$ cat src/rtl/pcileech_board_ctl_if.sv
`default_nettype none
// ============================================================================
// Module      : pcileech_board_ctl_if
// Description : Signal bundle between the board pads / PCILeech logic and the
//               board user-I/O controller.
//               slave  - the controller (consumes pads and LED controls).
//               master - the surrounding board logic.
//   btn_in      raw button pads (asynchronous)
//   btn_level   debounced pressed state, 1 = pressed
//   btn_press   1-cycle debounced press event
//   btn_release 1-cycle debounced release event
//   btn_long    1-cycle long-press event
//   rst_req     stretched reset request
//   led_mode    2 bits per LED: 00 off, 01 on, 10 activity, 11 blink
//   led_act     activity strobes (synchronous to clk)
//   led_invert  per-LED output inversion
//   led_out     LED drive
// Revision    : 1.0 - initial release
// ============================================================================
interface pcileech_board_ctl_if #(
    parameter int NUM_BTN = 2,
    parameter int NUM_LED = 2
);
    logic [NUM_BTN-1:0]   btn_in;
    logic [NUM_BTN-1:0]   btn_level;
    logic [NUM_BTN-1:0]   btn_press;
    logic [NUM_BTN-1:0]   btn_release;
    logic [NUM_BTN-1:0]   btn_long;
    logic                 rst_req;
    logic [2*NUM_LED-1:0] led_mode;
    logic [NUM_LED-1:0]   led_act;
    logic [NUM_LED-1:0]   led_invert;
    logic [NUM_LED-1:0]   led_out;

    modport slave (
        input  btn_in, led_mode, led_act, led_invert,
        output btn_level, btn_press, btn_release, btn_long, rst_req, led_out
    );

    modport master (
        output btn_in, led_mode, led_act, led_invert,
        input  btn_level, btn_press, btn_release, btn_long, rst_req, led_out
    );
endinterface
`default_nettype wire

$ cat src/rtl/pcileech_board_ctl.sv
`default_nettype none
// ============================================================================
// Module      : pcileech_board_ctl
// Description : Board-level user-I/O controller. Synchronises and debounces
//               NUM_BTN buttons (press/release/long-press events), raises a
//               stretched reset request on a long press of RST_BTN_IDX, and
//               drives NUM_LED LEDs in off/on/activity/blink modes with
//               per-LED inversion.
// Ports       : clk - system clock
//               rst - asynchronous active-high reset
//               bus - pcileech_board_ctl_if.slave (pads, events, LED controls)
// Revision    : 1.0 - initial release
// ============================================================================
module pcileech_board_ctl #(
    parameter int NUM_BTN            = 2,
    parameter int NUM_LED            = 2,
    parameter int BTN_ACTIVE_LOW     = 1,
    parameter int DEBOUNCE_CYCLES    = 1000000,
    parameter int LONGPRESS_CYCLES   = 200000000,
    parameter int RST_BTN_IDX        = 1,
    parameter int RST_PULSE_CYCLES   = 16,
    parameter int ACT_STRETCH_CYCLES = 5000000,
    parameter int BLINK_HALF_CYCLES  = 25000000
) (
    input  wire logic           clk,
    input  wire logic           rst,
    pcileech_board_ctl_if.slave bus
);

    localparam int c_DEB_W   = $clog2(DEBOUNCE_CYCLES + 1);
    localparam int c_HOLD_W  = $clog2(LONGPRESS_CYCLES + 1);
    localparam int c_RST_W   = $clog2(RST_PULSE_CYCLES + 1);
    localparam int c_ACT_W   = (ACT_STRETCH_CYCLES < 1) ? 1 : $clog2(ACT_STRETCH_CYCLES + 1);
    localparam int c_BLINK_W = (BLINK_HALF_CYCLES < 2) ? 1 : $clog2(BLINK_HALF_CYCLES);

    localparam logic [c_DEB_W-1:0]   c_DEB_LAST   = c_DEB_W'(DEBOUNCE_CYCLES - 1);
    localparam logic [c_HOLD_W-1:0]  c_HOLD_LAST  = c_HOLD_W'(LONGPRESS_CYCLES - 1);
    localparam logic [c_HOLD_W-1:0]  c_HOLD_MAX   = c_HOLD_W'(LONGPRESS_CYCLES);
    localparam logic [c_ACT_W-1:0]   c_ACT_LOAD   = c_ACT_W'(ACT_STRETCH_CYCLES);
    localparam logic [c_BLINK_W-1:0] c_BLINK_LAST = c_BLINK_W'(BLINK_HALF_CYCLES - 1);

    // Pad level that corresponds to "not pressed"
    localparam logic [NUM_BTN-1:0] c_BTN_IDLE = (BTN_ACTIVE_LOW != 0) ? '1 : '0;

    // ------------------------------------------------------------------
    // Button path
    // ------------------------------------------------------------------
    logic [NUM_BTN-1:0]  r_sync1;
    logic [NUM_BTN-1:0]  r_sync2;
    logic [NUM_BTN-1:0]  w_pressed;
    logic [NUM_BTN-1:0]  r_level;
    logic [NUM_BTN-1:0]  r_press;
    logic [NUM_BTN-1:0]  r_release;
    logic [NUM_BTN-1:0]  r_long;
    logic [c_DEB_W-1:0]  r_deb_cnt [NUM_BTN];
    logic [c_HOLD_W-1:0] r_hold_cnt [NUM_BTN];

    always_ff @(posedge clk or posedge rst) begin
        if (rst) begin
            r_sync1 <= c_BTN_IDLE;
            r_sync2 <= c_BTN_IDLE;
        end else begin
            r_sync1 <= bus.btn_in;
            r_sync2 <= r_sync1;
        end
    end

    assign w_pressed = (BTN_ACTIVE_LOW != 0) ? ~r_sync2 : r_sync2;

    // Debounce: the synced level must differ from the accepted level for
    // DEBOUNCE_CYCLES consecutive cycles before it is taken over. The
    // press/release events are produced in the same edge as the level flip.
    always_ff @(posedge clk or posedge rst) begin
        if (rst) begin
            r_level   <= '0;
            r_press   <= '0;
            r_release <= '0;
            for (int i = 0; i < NUM_BTN; i++) begin
                r_deb_cnt[i] <= '0;
            end
        end else begin
            r_press   <= '0;
            r_release <= '0;
            for (int i = 0; i < NUM_BTN; i++) begin
                if (w_pressed[i] == r_level[i]) begin
                    r_deb_cnt[i] <= '0;
                end else if (r_deb_cnt[i] == c_DEB_LAST) begin
                    r_deb_cnt[i] <= '0;
                    r_level[i]   <= w_pressed[i];
                    r_press[i]   <= w_pressed[i];
                    r_release[i] <= ~w_pressed[i];
                end else begin
                    r_deb_cnt[i] <= r_deb_cnt[i] + c_DEB_W'(1);
                end
            end
        end
    end

    // Hold counter saturates at LONGPRESS_CYCLES so the long event fires
    // exactly once per press, LONGPRESS_CYCLES cycles after the level rose.
    always_ff @(posedge clk or posedge rst) begin
        if (rst) begin
            r_long <= '0;
            for (int i = 0; i < NUM_BTN; i++) begin
                r_hold_cnt[i] <= '0;
            end
        end else begin
            for (int i = 0; i < NUM_BTN; i++) begin
                if (!r_level[i]) begin
                    r_hold_cnt[i] <= '0;
                end else if (r_hold_cnt[i] != c_HOLD_MAX) begin
                    r_hold_cnt[i] <= r_hold_cnt[i] + c_HOLD_W'(1);
                end
                r_long[i] <= r_level[i] && (r_hold_cnt[i] == c_HOLD_LAST);
            end
        end
    end

    // ------------------------------------------------------------------
    // Reset request
    // ------------------------------------------------------------------
    logic w_rst_active;

    generate
        if (RST_BTN_IDX < NUM_BTN) begin : g_rst
            logic [c_RST_W-1:0] r_rst_cnt;

            // A trigger arriving while the pulse is running is dropped, so
            // the pulse length never exceeds RST_PULSE_CYCLES.
            always_ff @(posedge clk or posedge rst) begin
                if (rst) begin
                    r_rst_cnt <= '0;
                end else if (r_rst_cnt != '0) begin
                    r_rst_cnt <= r_rst_cnt - c_RST_W'(1);
                end else if (r_long[RST_BTN_IDX]) begin
                    r_rst_cnt <= c_RST_W'(RST_PULSE_CYCLES);
                end
            end

            assign w_rst_active = (r_rst_cnt != '0);
        end else begin : g_no_rst
            assign w_rst_active = 1'b0;
        end
    endgenerate

    // ------------------------------------------------------------------
    // LED path
    // ------------------------------------------------------------------
    logic [c_BLINK_W-1:0] r_blink_cnt;
    logic                 r_blink_phase;
    logic [c_ACT_W-1:0]   r_act_cnt [NUM_LED];
    logic [NUM_LED-1:0]   w_act_on;
    logic [NUM_LED-1:0]   w_mode_val;
    logic [NUM_LED-1:0]   r_led;

    always_ff @(posedge clk or posedge rst) begin
        if (rst) begin
            r_blink_cnt   <= '0;
            r_blink_phase <= 1'b0;
        end else if (r_blink_cnt == c_BLINK_LAST) begin
            r_blink_cnt   <= '0;
            r_blink_phase <= ~r_blink_phase;
        end else begin
            r_blink_cnt <= r_blink_cnt + c_BLINK_W'(1);
        end
    end

    // A new strobe reloads the stretch even if a decrement was due.
    always_ff @(posedge clk or posedge rst) begin
        if (rst) begin
            for (int i = 0; i < NUM_LED; i++) begin
                r_act_cnt[i] <= '0;
            end
        end else begin
            for (int i = 0; i < NUM_LED; i++) begin
                if (bus.led_act[i]) begin
                    r_act_cnt[i] <= c_ACT_LOAD;
                end else if (r_act_cnt[i] != '0) begin
                    r_act_cnt[i] <= r_act_cnt[i] - c_ACT_W'(1);
                end
            end
        end
    end

    always_comb begin
        w_act_on   = '0;
        w_mode_val = '0;
        for (int i = 0; i < NUM_LED; i++) begin
            w_act_on[i] = bus.led_act[i] | (r_act_cnt[i] != '0);
            case (bus.led_mode[2*i +: 2])
                2'b00:   w_mode_val[i] = 1'b0;
                2'b01:   w_mode_val[i] = 1'b1;
                2'b10:   w_mode_val[i] = w_act_on[i];
                default: w_mode_val[i] = r_blink_phase;
            endcase
        end
    end

    always_ff @(posedge clk or posedge rst) begin
        if (rst) begin
            r_led <= '0;
        end else begin
            r_led <= w_mode_val ^ bus.led_invert;
        end
    end

    // ------------------------------------------------------------------
    // Outputs
    // ------------------------------------------------------------------
    assign bus.btn_level   = r_level;
    assign bus.btn_press   = r_press;
    assign bus.btn_release = r_release;
    assign bus.btn_long    = r_long;
    assign bus.rst_req     = w_rst_active;
    assign bus.led_out     = r_led;

endmodule
`default_nettype wire

$ cat src/flat_wrapper.sv
// flat-port wrapper written by rule: the top's interface ports become plain ports
module pcileech_board_ctl_flat 
#(
    parameter int NUM_BTN            = 2,
    parameter int NUM_LED            = 2,
    parameter int BTN_ACTIVE_LOW     = 1,
    parameter int DEBOUNCE_CYCLES    = 1000000,
    parameter int LONGPRESS_CYCLES   = 200000000,
    parameter int RST_BTN_IDX        = 1,
    parameter int RST_PULSE_CYCLES   = 16,
    parameter int ACT_STRETCH_CYCLES = 5000000,
    parameter int BLINK_HALF_CYCLES  = 25000000
)
  (clk, rst, bus_btn_in, bus_led_mode, bus_led_act, bus_led_invert, bus_btn_level, bus_btn_press, bus_btn_release, bus_btn_long, bus_rst_req, bus_led_out);
  pcileech_board_ctl_if #(.NUM_BTN(NUM_BTN), .NUM_LED(NUM_LED)) bus_i ();
  input  wire logic clk;
  input  wire logic rst;
  input wire logic [$bits(bus_i.btn_in)-1:0] bus_btn_in;
  input wire logic [$bits(bus_i.led_mode)-1:0] bus_led_mode;
  input wire logic [$bits(bus_i.led_act)-1:0] bus_led_act;
  input wire logic [$bits(bus_i.led_invert)-1:0] bus_led_invert;
  output wire logic [$bits(bus_i.btn_level)-1:0] bus_btn_level;
  output wire logic [$bits(bus_i.btn_press)-1:0] bus_btn_press;
  output wire logic [$bits(bus_i.btn_release)-1:0] bus_btn_release;
  output wire logic [$bits(bus_i.btn_long)-1:0] bus_btn_long;
  output wire logic [$bits(bus_i.rst_req)-1:0] bus_rst_req;
  output wire logic [$bits(bus_i.led_out)-1:0] bus_led_out;
  assign bus_i.btn_in = bus_btn_in;
  assign bus_i.led_mode = bus_led_mode;
  assign bus_i.led_act = bus_led_act;
  assign bus_i.led_invert = bus_led_invert;
  assign bus_btn_level = bus_i.btn_level;
  assign bus_btn_press = bus_i.btn_press;
  assign bus_btn_release = bus_i.btn_release;
  assign bus_btn_long = bus_i.btn_long;
  assign bus_rst_req = bus_i.rst_req;
  assign bus_led_out = bus_i.led_out;
  pcileech_board_ctl #(.NUM_BTN(NUM_BTN), .NUM_LED(NUM_LED), .BTN_ACTIVE_LOW(BTN_ACTIVE_LOW), .DEBOUNCE_CYCLES(DEBOUNCE_CYCLES), .LONGPRESS_CYCLES(LONGPRESS_CYCLES), .RST_BTN_IDX(RST_BTN_IDX), .RST_PULSE_CYCLES(RST_PULSE_CYCLES), .ACT_STRETCH_CYCLES(ACT_STRETCH_CYCLES), .BLINK_HALF_CYCLES(BLINK_HALF_CYCLES)) u_core (.clk(clk), .rst(rst), .bus(bus_i));
endmodule
$ cat config.mk
export PLATFORM = ihp-sg13g2
export DESIGN_NAME = pcileech_board_ctl_flat
export DESIGN_NICKNAME = d
export VERILOG_FILES = /design/src/rtl/pcileech_board_ctl_if.sv /design/src/rtl/pcileech_board_ctl.sv /design/src/flat_wrapper.sv
export SDC_FILE = /design/constraint.sdc
export NUM_CORES = 1
export LEC_CHECK = 0
export BUFFER_PORTS_ARGS = -buffer_cell sg13g2_buf_2
export CAP_MARGIN = 0
export CORE_ASPECT_RATIO = 0.75
export CORE_MARGIN = 30
export CORE_UTILIZATION = 60
export CTS_CLUSTER_DIAMETER = 150
export DETAILED_ROUTE_END_ITERATION = 12
export PLACE_DENSITY = 0.8
export SLEW_MARGIN = 20
export SYNTH_ARGS = -nofsm -noshare
export SYNTH_HDL_FRONTEND = slang
export SYNTH_SLANG_ARGS = --single-unit
$ cat constraint.sdc
create_clock -name clk -period 4.68 [get_ports clk]
set_input_delay 0.468 -clock clk [delete_from_list [all_inputs] [get_ports clk]]
set_output_delay 0.468 -clock clk [all_outputs]
set_load 0.01 [all_outputs]
Word level (Yosys, flattened, before mapping)
Cells that the tools add are included.
{ "op_classes": {"mux": 25, "reduce_logical": 12, "n_bitwise": 9, "n_eq_ne": 15, "add_sub_neg": 8} }
{ "ops": {"columns": ["cell", "n"], "rows": [
  ["two-way mux 28 bit", 4],
  ["two-way mux 23 bit", 4],
  ["two-way mux 20 bit", 4],
  ["adder 28 x 1 -> 28 bit (second input constant)", 2],
  ["equality test 28 bit (second input constant)", 2],
  ["inequality test 28 bit (second input constant)", 2],
  ["nonzero test 23 bit", 2],
  ["subtractor 23 x 1 -> 23 bit (second input constant)", 2],
  ["adder 20 x 1 -> 20 bit (second input constant)", 2],
  ["equality test 20 bit (second input constant)", 2],
  ["adder 25 x 1 -> 25 bit (second input constant)", 1],
  ["equality test 25 bit (second input constant)", 1],
  ["two-way mux 25 bit", 1],
  ["two-way mux 5 bit", 2],
  ["two-way mux 1 bit", 8],
  ["one-hot mux 1 bit (3 select lines)", 2],
  ["nonzero test 2 bit", 3],
  ["NOT 1 bit", 5],
  ["nonzero test 5 bit", 1],
  ["subtractor 5 x 1 -> 5 bit (second input constant)", 1],
  ["equality test 2 x 1 -> 1 bit (second input constant)", 2],
  ["equality test 2 bit (second input constant)", 2],
  ["logical NOT 2 bit", 2],
  ["inequality test 2 bit (second input constant)", 2],
  ["other kinds (6)", 10]
]} }
{ "word_totals": {"out_inout_bits": 11, "reg_bits": 187, "in_bits": 12, "elab_cells": 86} }

Logic depth before layout (Yosys ltp)
Gate-level depths: netlist of the first run.
{ "depth": {"ltp_word": 4, "mapped_depth": 9, "mapped_depth_nobuf": 5} }

Least setup slack after synthesis of the first run
Ideal clock, no wire load.
{ "synth_timing": {"kind": "flip-flop to flip-flop", "start": "register u_core.r_act_cnt[23] in the netlist's numbering", "end": "register u_core.r_act_cnt[43] in the netlist's numbering", "arrival_ps": 1177, "setup_ps": 124, "required_ps": 4556, "setup_slack_ps": 3378, "path_buffers": 1, "synth_period_minus_slack_ps": 1302, "path_stages_with_launch": 7, "cell_sequence": "dfrbpq_1 nor4_2 nand4_1 buf_4 or4_1 or4_1 a21oi_2"} }
{ "synth_between": {"elab_chain_cells": 3, "elab_cells_between_ends": 5, "cone_classes": "add/sub (1); mux (2); reduce/logical (2)"} }
{ "synth_rtl": {"columns": ["element", "line", "rtl"], "rows": [
  ["from (decl)", "pcileech_board_ctl.sv:151", "logic [c_ACT_W-1:0] r_act_cnt [NUM_LED];"],
  ["from (signal, indexed assignment)", "pcileech_board_ctl.sv:177", "r_act_cnt[i] <= c_ACT_LOAD;"],
  ["from (signal, indexed assignment)", "pcileech_board_ctl.sv:179", "r_act_cnt[i] <= r_act_cnt[i] - c_ACT_W'(1);"],
  ["subtractor 23 x 1 -> 23 bit", "pcileech_board_ctl.sv:179", null],
  ["two-way mux 23 bit", "pcileech_board_ctl.sv:178", "end else if (r_act_cnt[i] != '0) begin"],
  ["two-way mux 23 bit", "pcileech_board_ctl.sv:176", "if (bus.led_act[i]) begin"]
]} }
Parallel ways exist; a longest one is shown, timed or not. The select of a mux whose other input is x is not followed.
A chain may end at the register's enable or synchronous reset.

Worst setup path after layout of the first run
{ "layout_timing": {"start": "register u_core.r_act_cnt[23] in the netlist's numbering", "end": "register u_core.r_act_cnt[28] in the netlist's numbering"} }
The elaborated chain is that of the path after synthesis.

==> results of run 1 <==
==> cells by family after synthesis <==
logic type,synth area share (%)
DFF,54.8
muxes,0.759
xor gates and xnor gates,11.2
and+or+nand+nor,25.6
AOI/OAI and AO/OA,3.43
buffers and inverters,4.26
==> placed cells by master (no fill, tap or decap), drive strengths merged <==
cell type	count
or2	13
nand3	42
nand2b	16
and2	12
nand3b	8
a21oi	23
xor2	60
and4	20
or3	13
buf	122
nor2b	7
nor2	141
a21o	1
xnor2	69
nor3	37
o21ai	37
or4	12
nor4	37
dfrbpq	187
inv	45
and3	7
nand4	43
nand2	47
a22oi	1
mux2	7
==> flip-flops by register name (all words and copies together), names as in the netlist <==
signal                  cells
u_core.r_hold_cnt          56
u_core.r_act_cnt           46
u_core.r_deb_cnt           40
u_core.r_blink_cnt         25
u_core.g_rst.r_rst_cnt      5
u_core.bus.btn_level        2
u_core.bus.btn_long         2
u_core.bus.btn_press        2
u_core.bus.btn_release      2
u_core.bus.led_out          2
u_core.r_sync1              2
u_core.r_sync2              2
u_core.r_blink_phase        1
==> metrics by stage <==
stage	worst slack (ps)	hold slack (ps)	utilization (%)	total power [W]	area [um^2]
after floorplan	831	184	-	0.00229	16700
after global placement	2790	186	60.8	0.00229	16800
after detailed placement	2750	188	60.8	0.00230	16800
after CTS	2980	184	66.3	0.00379	18300
after global routing	2830	182	66.3	0.00387	18300
final	3010	191	66.3	0.00377	18300
==> cell usage after synthesis (2+ instances only) <==
cell type	instances	area share [%]
o21ai_1	37	2.0
dfrbpq_1	187	55
nor2b_1	7	0.38
inv_1	40	1.3
nor4_1	33	2.1
buf_2	13	0.70
nand3b_1	8	0.61
nor3_1	34	1.8
or2_2	2	0.13
nand2b_1	16	0.87
mux2_1	7	0.76
and2_1	12	0.65
or2_1	11	0.60
nor4_2	4	0.52
and4_1	20	1.7
nand3_1	42	2.3
or4_1	12	1.0
xor2_1	60	5.2
buf_1	50	2.2
or3_1	12	0.91
nor3_2	3	0.29
nand4_1	43	2.8
and3_1	7	0.53
a21oi_1	22	1.2
nand2_1	46	2.0
xnor2_1	69	6.0
nor2_1	141	6.1
==> per-layer routing <==
layer   share of wire, %  global-route usage, %  vias up
Metal3                47                   10.3       70
Metal2                52                   13.7     2875
Metal4               1.1                 0.0334        0
Metal5                 0                      0        -
Metal1                 -                      -     3462
==> worst paths after layout <==
path	to	depth (start not counted)	from	slack (ps)
worst max register to register	u_core.r_act_cnt[28]	6	u_core.r_act_cnt[23]	3010
worst min register to register	u_core.r_sync2[1]	0	u_core.r_sync1[1]	190
worst min-delay path	u_core.r_sync2[1]	0	u_core.r_sync1[1]	190
worst max-delay path	u_core.r_act_cnt[28]	6	u_core.r_act_cnt[23]	3010
min in group asynchronous	u_core.r_hold_cnt[26]	2	rst	400
max in group asynchronous	u_core.r_hold_cnt[33]	7	rst	3150
==> critical path: cells and delay by family (launching register included) <==
kind | cells | cell delay, ps
simple gates | 4 | 990
buf+inv | 1 | 210
mux | 1 | 160
flops | 1 | 200
==> layout make-up <==
cell class | count | share of cell area, %
clock inverters | 5 | 0.148
clock buffers | 49 | 8.20
flip-flops and latches | 187 | 50.0
multi-input cells | 653 | 37.4
inverters | 40 | 1.19
repair buffers | 73 | 3.11
==> power by group through the flow <==
stage	Clock [W]	Sequential [W]	Combinational (W)
floorplan	0	0.00222	0.0000660
global placement	0	0.00221	0.0000849
detailed placement	0	0.00221	0.0000870
CTS	0.00151	0.00219	0.0000884
global route	0.00158	0.00219	0.0000973
finish	0.00149	0.00219	0.0000872
==> impl_results.md, run 1 <==
- Metal3 routed WL: 10.8 mm
- DRT Wirelength: 22.9 mm
- Logic pwr share: 2.3%
- Vias: 6407
- Rows: 38
- Fin cells: 1007
- Mapped cell area: 16700 um^2
- NetSw: 0.000547 W
- Tmin final: 1670 ps
- Switching Fraction: 14.5%
- Metal2 Wirelength: 11.9 mm
- PD cells: 206 nW/um^2
- Root Driver: buf_8
- Tot GR Track Use: 5.93%
- I/O Pins: 23
- DRC: 0
- Area Growth Syn to Fin: 9.60%
- WS Path Type: register to register
- Critical path, cell by cell: nor4_2, nand4_1, nor3_2, buf_1, or3_1, mux2_1
- CTS tree: done
- Hold Fails Final Rpt: 0
- Congestion Overflow GR: 0
- Hold-fix buffers at CTS: 0
- Cells after DPL: 953
- Measured slew at the worst slew-check pin: 394 ps
- Failing checks: fanout limit
- Syn. warnings: 1
- Clk_skew: 11.6 ps
- Vias/cell: 6.36
- Port buffer count: 22
- Internal: 0.00323 W
- Slew Limit Fails: 0
- Share of post-route cells with drive strength above 1: 8.24%
- Setup TNS after final layout: 0 ps
- Critical path data required time: 4930 ps
- Hold Path Class: register to register
- Synth Area per Inst: 17.7 um^2
- # clock sinks: 187
- WL/cell: 22.8 um
- Antenna diodes: 0
- Flops & latches, synth: 187
- H-tree depth: 5
- Post-CTS Setup Repair Bufs: 0
- Worst VDD drop: 2.47 mV
- Syn nets: 956
- Number of well taps: 0
- Crit. End Element: register
- Initial Util: 60.5%
- Die area: 51700 um^2
- Max cap viols: 0
- Worst-skew pair later-pin latency: 370 ps
- DP Wirelength: 16.3 mm
- Clk pwr share: 39.6%
- CTS buffer count: 49
- # resized after CTS: 0
- Die width: 253 um
- Fin crit share: 35.7%
- Max-fanout violation count: 1
- Antenna violations before repair: 0
- CP max stage delay: 340 ps
- CP Launch Type: register
- Critical Path AT: 1920 ps
- Global placement routability congestion: 0.482
- Multi-input logic area: 6850 um^2
- RSZ-0062 raised after global routing: false
- Pleak: 698 nW
- Remaining antenna violation count: 0
- Sequential Power Share: 58.1%
- Seq/Total Area, Yosys: 54.8%
- Mapped Cells: 944
- Layout net count: 1016
- Setup Viol. Count Final: 0
- Metal4 WL: 258 um
- Yosys cell types: 33
- Initial drt markers: 235
- Worst rel slew slack: 84.3%
- Main synth FF type: dfrbpq_1
- Outcome: complete, but fails checks
- Clock transition at the registers of the reported paths: 30 ps
- Fmax: 0.598 GHz
- Clk buf depth: 3
- Fill cells: 1249
- Largest net degree at the start of global routing: 17
- CP max-delay cell: nand4_1
- Sequential Area: 9160 um^2
- CORE AREA: 27600 um^2
- Vias in the first global route: 6617
- Die Y: 205 um
- CP Max Fanout: 8
- First-pass DRT Iterations: 4
- First-pass GRT wire length: 38.5 mm
No activity file was read; power rests on OpenSTA's default activity.
==> run 2: changes to the inputs <==
==> constraint.sdc (replaced) <==
create_clock -name clk -period 1.75 [get_ports clk]
set_input_delay 0.175 -clock clk [delete_from_list [all_inputs] [get_ports clk]]
set_output_delay 0.175 -clock clk [all_outputs]
set_load 0.01 [all_outputs]
==> impl_results.md, run 2 (synthesis gave the netlist of run 1 again) <==
- Vias in the first global route: 6558
- Critical Path AT: 1690 ps
- Initial drt markers: 337
- Fmax: 0.692 GHz
- Congestion Overflow GR: 0
- Measured slew at the worst slew-check pin: 405 ps
- PD cells: 545 nW/um^2
- Hold Path Class: primary input to register
- WS Path Type: register to register
- Hold path start: bus_led_mode[0]
- Clk pwr share: 39.6%
- Hold Fails Final Rpt: 0
- First-pass DRT Iterations: 4
- H-tree depth: 5
- CTS buffer count: 49
- Place WS: 164 ps
- Max reg flops: 56
- Finished Core Util: 67.0%
- DP Wirelength: 16.3 mm
- CP Launch Type: register
- Number of well taps: 0
- Largest Register: u_core.r_hold_cnt
- PnR worst setup slack: 306 ps
- Tmin final: 1440 ps
- Setup Viol. Count Final: 0
- Area Growth Syn to Fin: 10.7%
- Critical path, cell by cell: and4_1, and4_1, nand4_1, nor2_1, buf_1, nor2_1
- Antenna violations before repair: 0
- RSZ-0062 raised after global routing: false
- Slew Limit Fails: 0
- Dpl cell area: 16900 um^2
- Final instance area: 18500 um^2
- CTS tree: done
- Sequential Power Share: 58.0%
- Largest registers: u_core.r_hold_cnt x56, u_core.r_act_cnt x46, u_core.r_deb_cnt x40
- Port buffer count: 22
- CP Max Fanout: 7
- Largest delay share family, worst path: simple AND/OR/NAND/NOR gates
- Total power: 0.0101 W
- Outcome: complete, but fails checks
- CP max stage delay: 260 ps
- Die Y: 205 um
- DRC: 0
- Antenna diodes: 0
- Reg-to-reg startpoint: u_core.r_blink_cnt[14]
- # clock sinks: 187
- Remaining antenna violation count: 0
- Logic pwr share: 2.4%
- Worst-skew pair later-pin latency: 380 ps
- Fin crit share: 82.5%
- Rows: 38
- Critical path origin: u_core.r_blink_cnt[14]
- First-pass GRT wire length: 38.4 mm
- Clock transition at the registers of the reported paths: 30 ps
- Max cap viols: 0
- Tot GR Track Use: 5.96%
- Share of post-route cells with drive strength above 1: 8.72%
- Buf/Inv on CP: 1
- Max-fanout violation count: 1
- Clk buf depth: 3
- WL/cell: 22.8 um
- Pleak: 690 nW
- Critical path data required time: 2000 ps
- Failing checks: fanout limit
- Crit. End Element: register
- CORE AREA: 27600 um^2
- Worst rel slew slack: 83.8%
- Die width: 253 um
- Worst VDD drop: 4.34 mV
- I/O Pins: 23
- Largest net degree at the start of global routing: 17
- Layout net count: 1030
- Global placement routability congestion: 0.485
- Clk_skew: 12.6 ps
- Die area: 51700 um^2
- Vias: 6552
- Most common cell after layout, fill and taps aside: dfrbpq_1
- Internal: 0.00864 W
- Initial Util: 60.5%
- Switching Fraction: 14.5%
- Root Driver: buf_8
- CP max-delay cell: nor2_1
- Vias/cell: 6.42
- Setup TNS after final layout: 0 ps
- NetSw: 0.00146 W
- DRT Wirelength: 23.2 mm
- Commonest cells after routing, fill and taps aside: 187 x dfrbpq_1, 141 x nor2_1, 69 x xnor2_1, 60 x xor2_1, 54 x buf_1
-- run 2: per-stage QoR --
step / std cells / hold WS [ps]
2_1_floorplan: 944 / 184
3_3_place_gp: 958 / 185
3_5_place_dp: 958 / 189
4_1_cts: 1018 / 14.2
5_1_grt: 1021 / 30.2
6_report: 1021 / 44.8
-- run 2: final timing paths --
check	end	slack, ps	cells past startpoint
worst max-delay path	u_core.r_blink_cnt[16]	310	6
worst min-delay path	u_core.bus.led_out[0]	40	4
worst max register to register	u_core.r_blink_cnt[16]	310	6
worst min register to register	u_core.r_sync2[1]	200	0
max in group asynchronous	u_core.r_hold_cnt[28]	1100	5
min in group asynchronous	u_core.r_blink_cnt[0]	160	3
-- run 2: layer usage --
layer / GRT usage [%] / wire, um / up-vias
Metal1: - / - / 3509
Metal4: 0.0418 / 580 / 0
Metal3: 9.75 / 10400 / 115
Metal5: 0 / 0 / -
Metal2: 14.6 / 12200 / 2928
-- run 2: cell type report --
type | instances | area [um^2]
Timing Repair Buffer | 87 | 749
Clock buffer | 49 | 1500
Clock inverter | 5 | 27.2
Multi-Input combinational cell | 653 | 6850
Fill cell | 1233 | 9130
Sequential cell | 187 | 9160
Inverter | 40 | 223
-- run 2: power by group through the flow --
stage / registers [W] / clock network, W / logic, W
floorplan: 0.00590 / 0 / 0.000177
global placement: 0.00591 / 0 / 0.000233
detailed placement: 0.00591 / 0 / 0.000237
CTS: 0.00586 / 0.00406 / 0.000247
global route: 0.00587 / 0.00424 / 0.000274
finish: 0.00586 / 0.00400 / 0.000245
-- run 2: timing repair --
item | CTS | global route
setup buffers | 0 | 3
hold buffers | 6 | 0
hold endpoints to repair | 10 | 0
endpoints found under the setup margin | 0 | 11
gates resized for setup | 0 | 0
-- run 2: worst register-to-register path, stage delays in order, from the launching register on --
cell	delay, ps
dfrbpq_1	210
and4_1	230
and4_1	210
nand4_1	140
nor2_1	260
buf_1	210
nor2_1	70
==> run 3: changes to the inputs <==
--- a/config.mk
+++ b/config.mk
@@ -9,10 +9,10 @@
 export CAP_MARGIN = 0
 export CORE_ASPECT_RATIO = 0.75
 export CORE_MARGIN = 30
-export CORE_UTILIZATION = 60
+export CORE_UTILIZATION = 55
 export CTS_CLUSTER_DIAMETER = 150
 export DETAILED_ROUTE_END_ITERATION = 12
-export PLACE_DENSITY = 0.8
+export PLACE_DENSITY = 0.78
 export SLEW_MARGIN = 20
 export SYNTH_ARGS = -nofsm -noshare
 export SYNTH_HDL_FRONTEND = slang
==> constraint.sdc (replaced) <==
create_clock -name clk -period 1.15 [get_ports clk]
set_input_delay 0.115 -clock clk [delete_from_list [all_inputs] [get_ports clk]]
set_output_delay 0.115 -clock clk [all_outputs]
set_load 0.01 [all_outputs]
==> impl_results.md, run 3 (synthesis gave the netlist of run 1 again) <==
- H-tree depth: 5
- Die width: 261 um
- Dpl cell area: 18300 um^2
- Root Driver: buf_8
- R2R Path End: u_core.r_act_cnt[21]
- Layout net count: 1261
- Tot GR Track Use: 6.55%
- Antenna diodes: 0
- Clock transition at the registers of the reported paths: 30 ps
- Initial drt markers: 375
- Fin crit share: 110%
- Hold Fails Final Rpt: 0
- Fill cells: 1233
- Fmax: 0.791 GHz
- Die Y: 211 um
- Critical path origin: u_core.r_act_cnt[14]
- Outcome: complete, but fails checks
- Crit. End Element: register
- Critical path data required time: 1410 ps
- First-pass DRT Iterations: 4
- CTS buffer count: 49
- Total power: 0.0156 W
- R2R Setup Slk: -110 ps
- Largest Register: u_core.r_hold_cnt
- Antenna violations before repair: 0
- Remaining antenna violation count: 0
- WS Path Type: register to register
- Share of post-route cells with drive strength above 1: 21.2%
- Clk_skew: 8.57 ps
- Setup Viol. Count Final: 46
- Measured slew at the worst slew-check pin: 251 ps
- Most common cell after layout, fill and taps aside: buf_1
- Congestion Overflow GR: 0
- WL/cell: 23.0 um
- Area Growth Syn to Fin: 26.1%
- Worst setup path endpoint: u_core.r_act_cnt[21]
- CORE AREA: 29600 um^2
- RSZ-0062 raised after global routing: true
- First-pass GRT wire length: 45.0 mm
- Vias: 7508
- Number of well taps: 0
- R2R depth: 6
- Reg-to-reg startpoint: u_core.r_act_cnt[14]
- Worst rel slew slack: 90.0%
- Critical Path AT: 1520 ps
- Die area: 55200 um^2
- Slew Limit Fails: 0
- Final instance area: 21100 um^2
- CTS tree: done
- Max-fanout violation count: 1
- Vias in the first global route: 7562
- CP Max Fanout: 3
- Largest registers: u_core.r_hold_cnt x56, u_core.r_act_cnt x46, u_core.r_deb_cnt x40
- Initial Util: 56.4%
- Hold Path Class: primary input to register
- CP Launch Type: register
- Pleak: 695 nW
- DRC: 0
- Failing checks: fanout limit, setup timing
- Clk buf depth: 3
- Setup TNS after final layout: -1610 ps
- Vias/cell: 5.99
- Tmin final: 1260 ps
- Worst-skew pair later-pin latency: 380 ps
- I/O Pins: 23
- Rows: 39
- Worst VDD drop: 16.7 mV
- PD cells: 740 nW/um^2
- Commonest cells after routing, fill and taps aside: 231 x buf_1, 151 x dfrbpq_1, 105 x nor2_1, 69 x xnor2_1
- Largest net degree at the start of global routing: 17
- PnR worst setup slack: -115 ps
- DP Wirelength: 19.0 mm
- Port buffer count: 22
- # clock sinks: 187
- DRT Wirelength: 28.8 mm
- Max reg flops: 56
- Finished Core Util: 71.1%
- Max cap viols: 0
- Global placement routability congestion: 0.477
==> run 3: changes by cell type in the layout (fill, tap and decap cells not counted), moves of 34 or more <==
cell and change:
buf_1 +177, buf_2 +34, dfrbpq_1 -36, dfrbpq_2 +36, nor2_1 -36, nor2_2 +36
==> run 3: what timing repair did <==
item	in CTS	in global routing
setup endpoints to repair	64	135
gates cloned	0	0
gates resized for setup	31	124
endpoints found under the hold margin	12	3
hold buffers	7	1
setup buffers	23	44
pin swaps	40	105
==> run 3: final cells by class <==
cell class	count	area, um^2	share of cell area [%]
multi-input combinational	653	7350	34.8
timing repair buffer	318	2750	13.1
inverter	40	223	1.06
clock buffer	50	1510	7.17
clock inverter	5	27.2	0.129
sequential	187	9230	43.8
==> run 3: worst min path at each step <==
stage	startpoint	end	depth (start not counted)
final	bus_led_mode[2]	u_core.bus.led_out[1]	4
after global routing	bus_led_mode[2]	u_core.bus.led_out[1]	4
after CTS	bus_led_act[0]	u_core.r_act_cnt[38]	2
after detailed placement	u_core.r_sync1[0]	u_core.r_sync2[0]	0
after global placement	u_core.r_sync1[0]	u_core.r_sync2[0]	0
after floorplan	bus_btn_in[0]	u_core.r_sync1[0]	1
==> run 3: power breakdown <==
part | total [W] | internal, W | switching, W
clock | 0.00616 | 0.00415 | 0.00200
combinational | 0.000539 | 0.000231 | 0.000309
sequential | 0.00891 | 0.00886 | 0.0000471
==> run 3: layer usage <==
layer	vias to the layer above	routed length (um)	track usage (%)
Metal1	3985	-	-
Metal2	3397	16400	16.3
Metal3	126	11900	10.5
Metal4	0	508	0
Metal5	-	0	0
==> run 3: worst max-delay path: stages, from the launching register on <==
cell	delay [ps]
dfrbpq_2	180
or4_1	230
buf_2	100
or2_1	130
nor4_2	240
mux2_1	210
nor2b_1	70
==> run 3: through the flow <==
step / cells / setup WS [ps] / hold slack (ps)
floorplan: 944 / -84.1 / 166
global placement: 1126 / -17.7 / 184
detailed placement: 1126 / -102 / 184
CTS: 1210 / -67.7 / -110
global route: 1253 / -188 / 13.2
finish: 1253 / -115 / 13.3
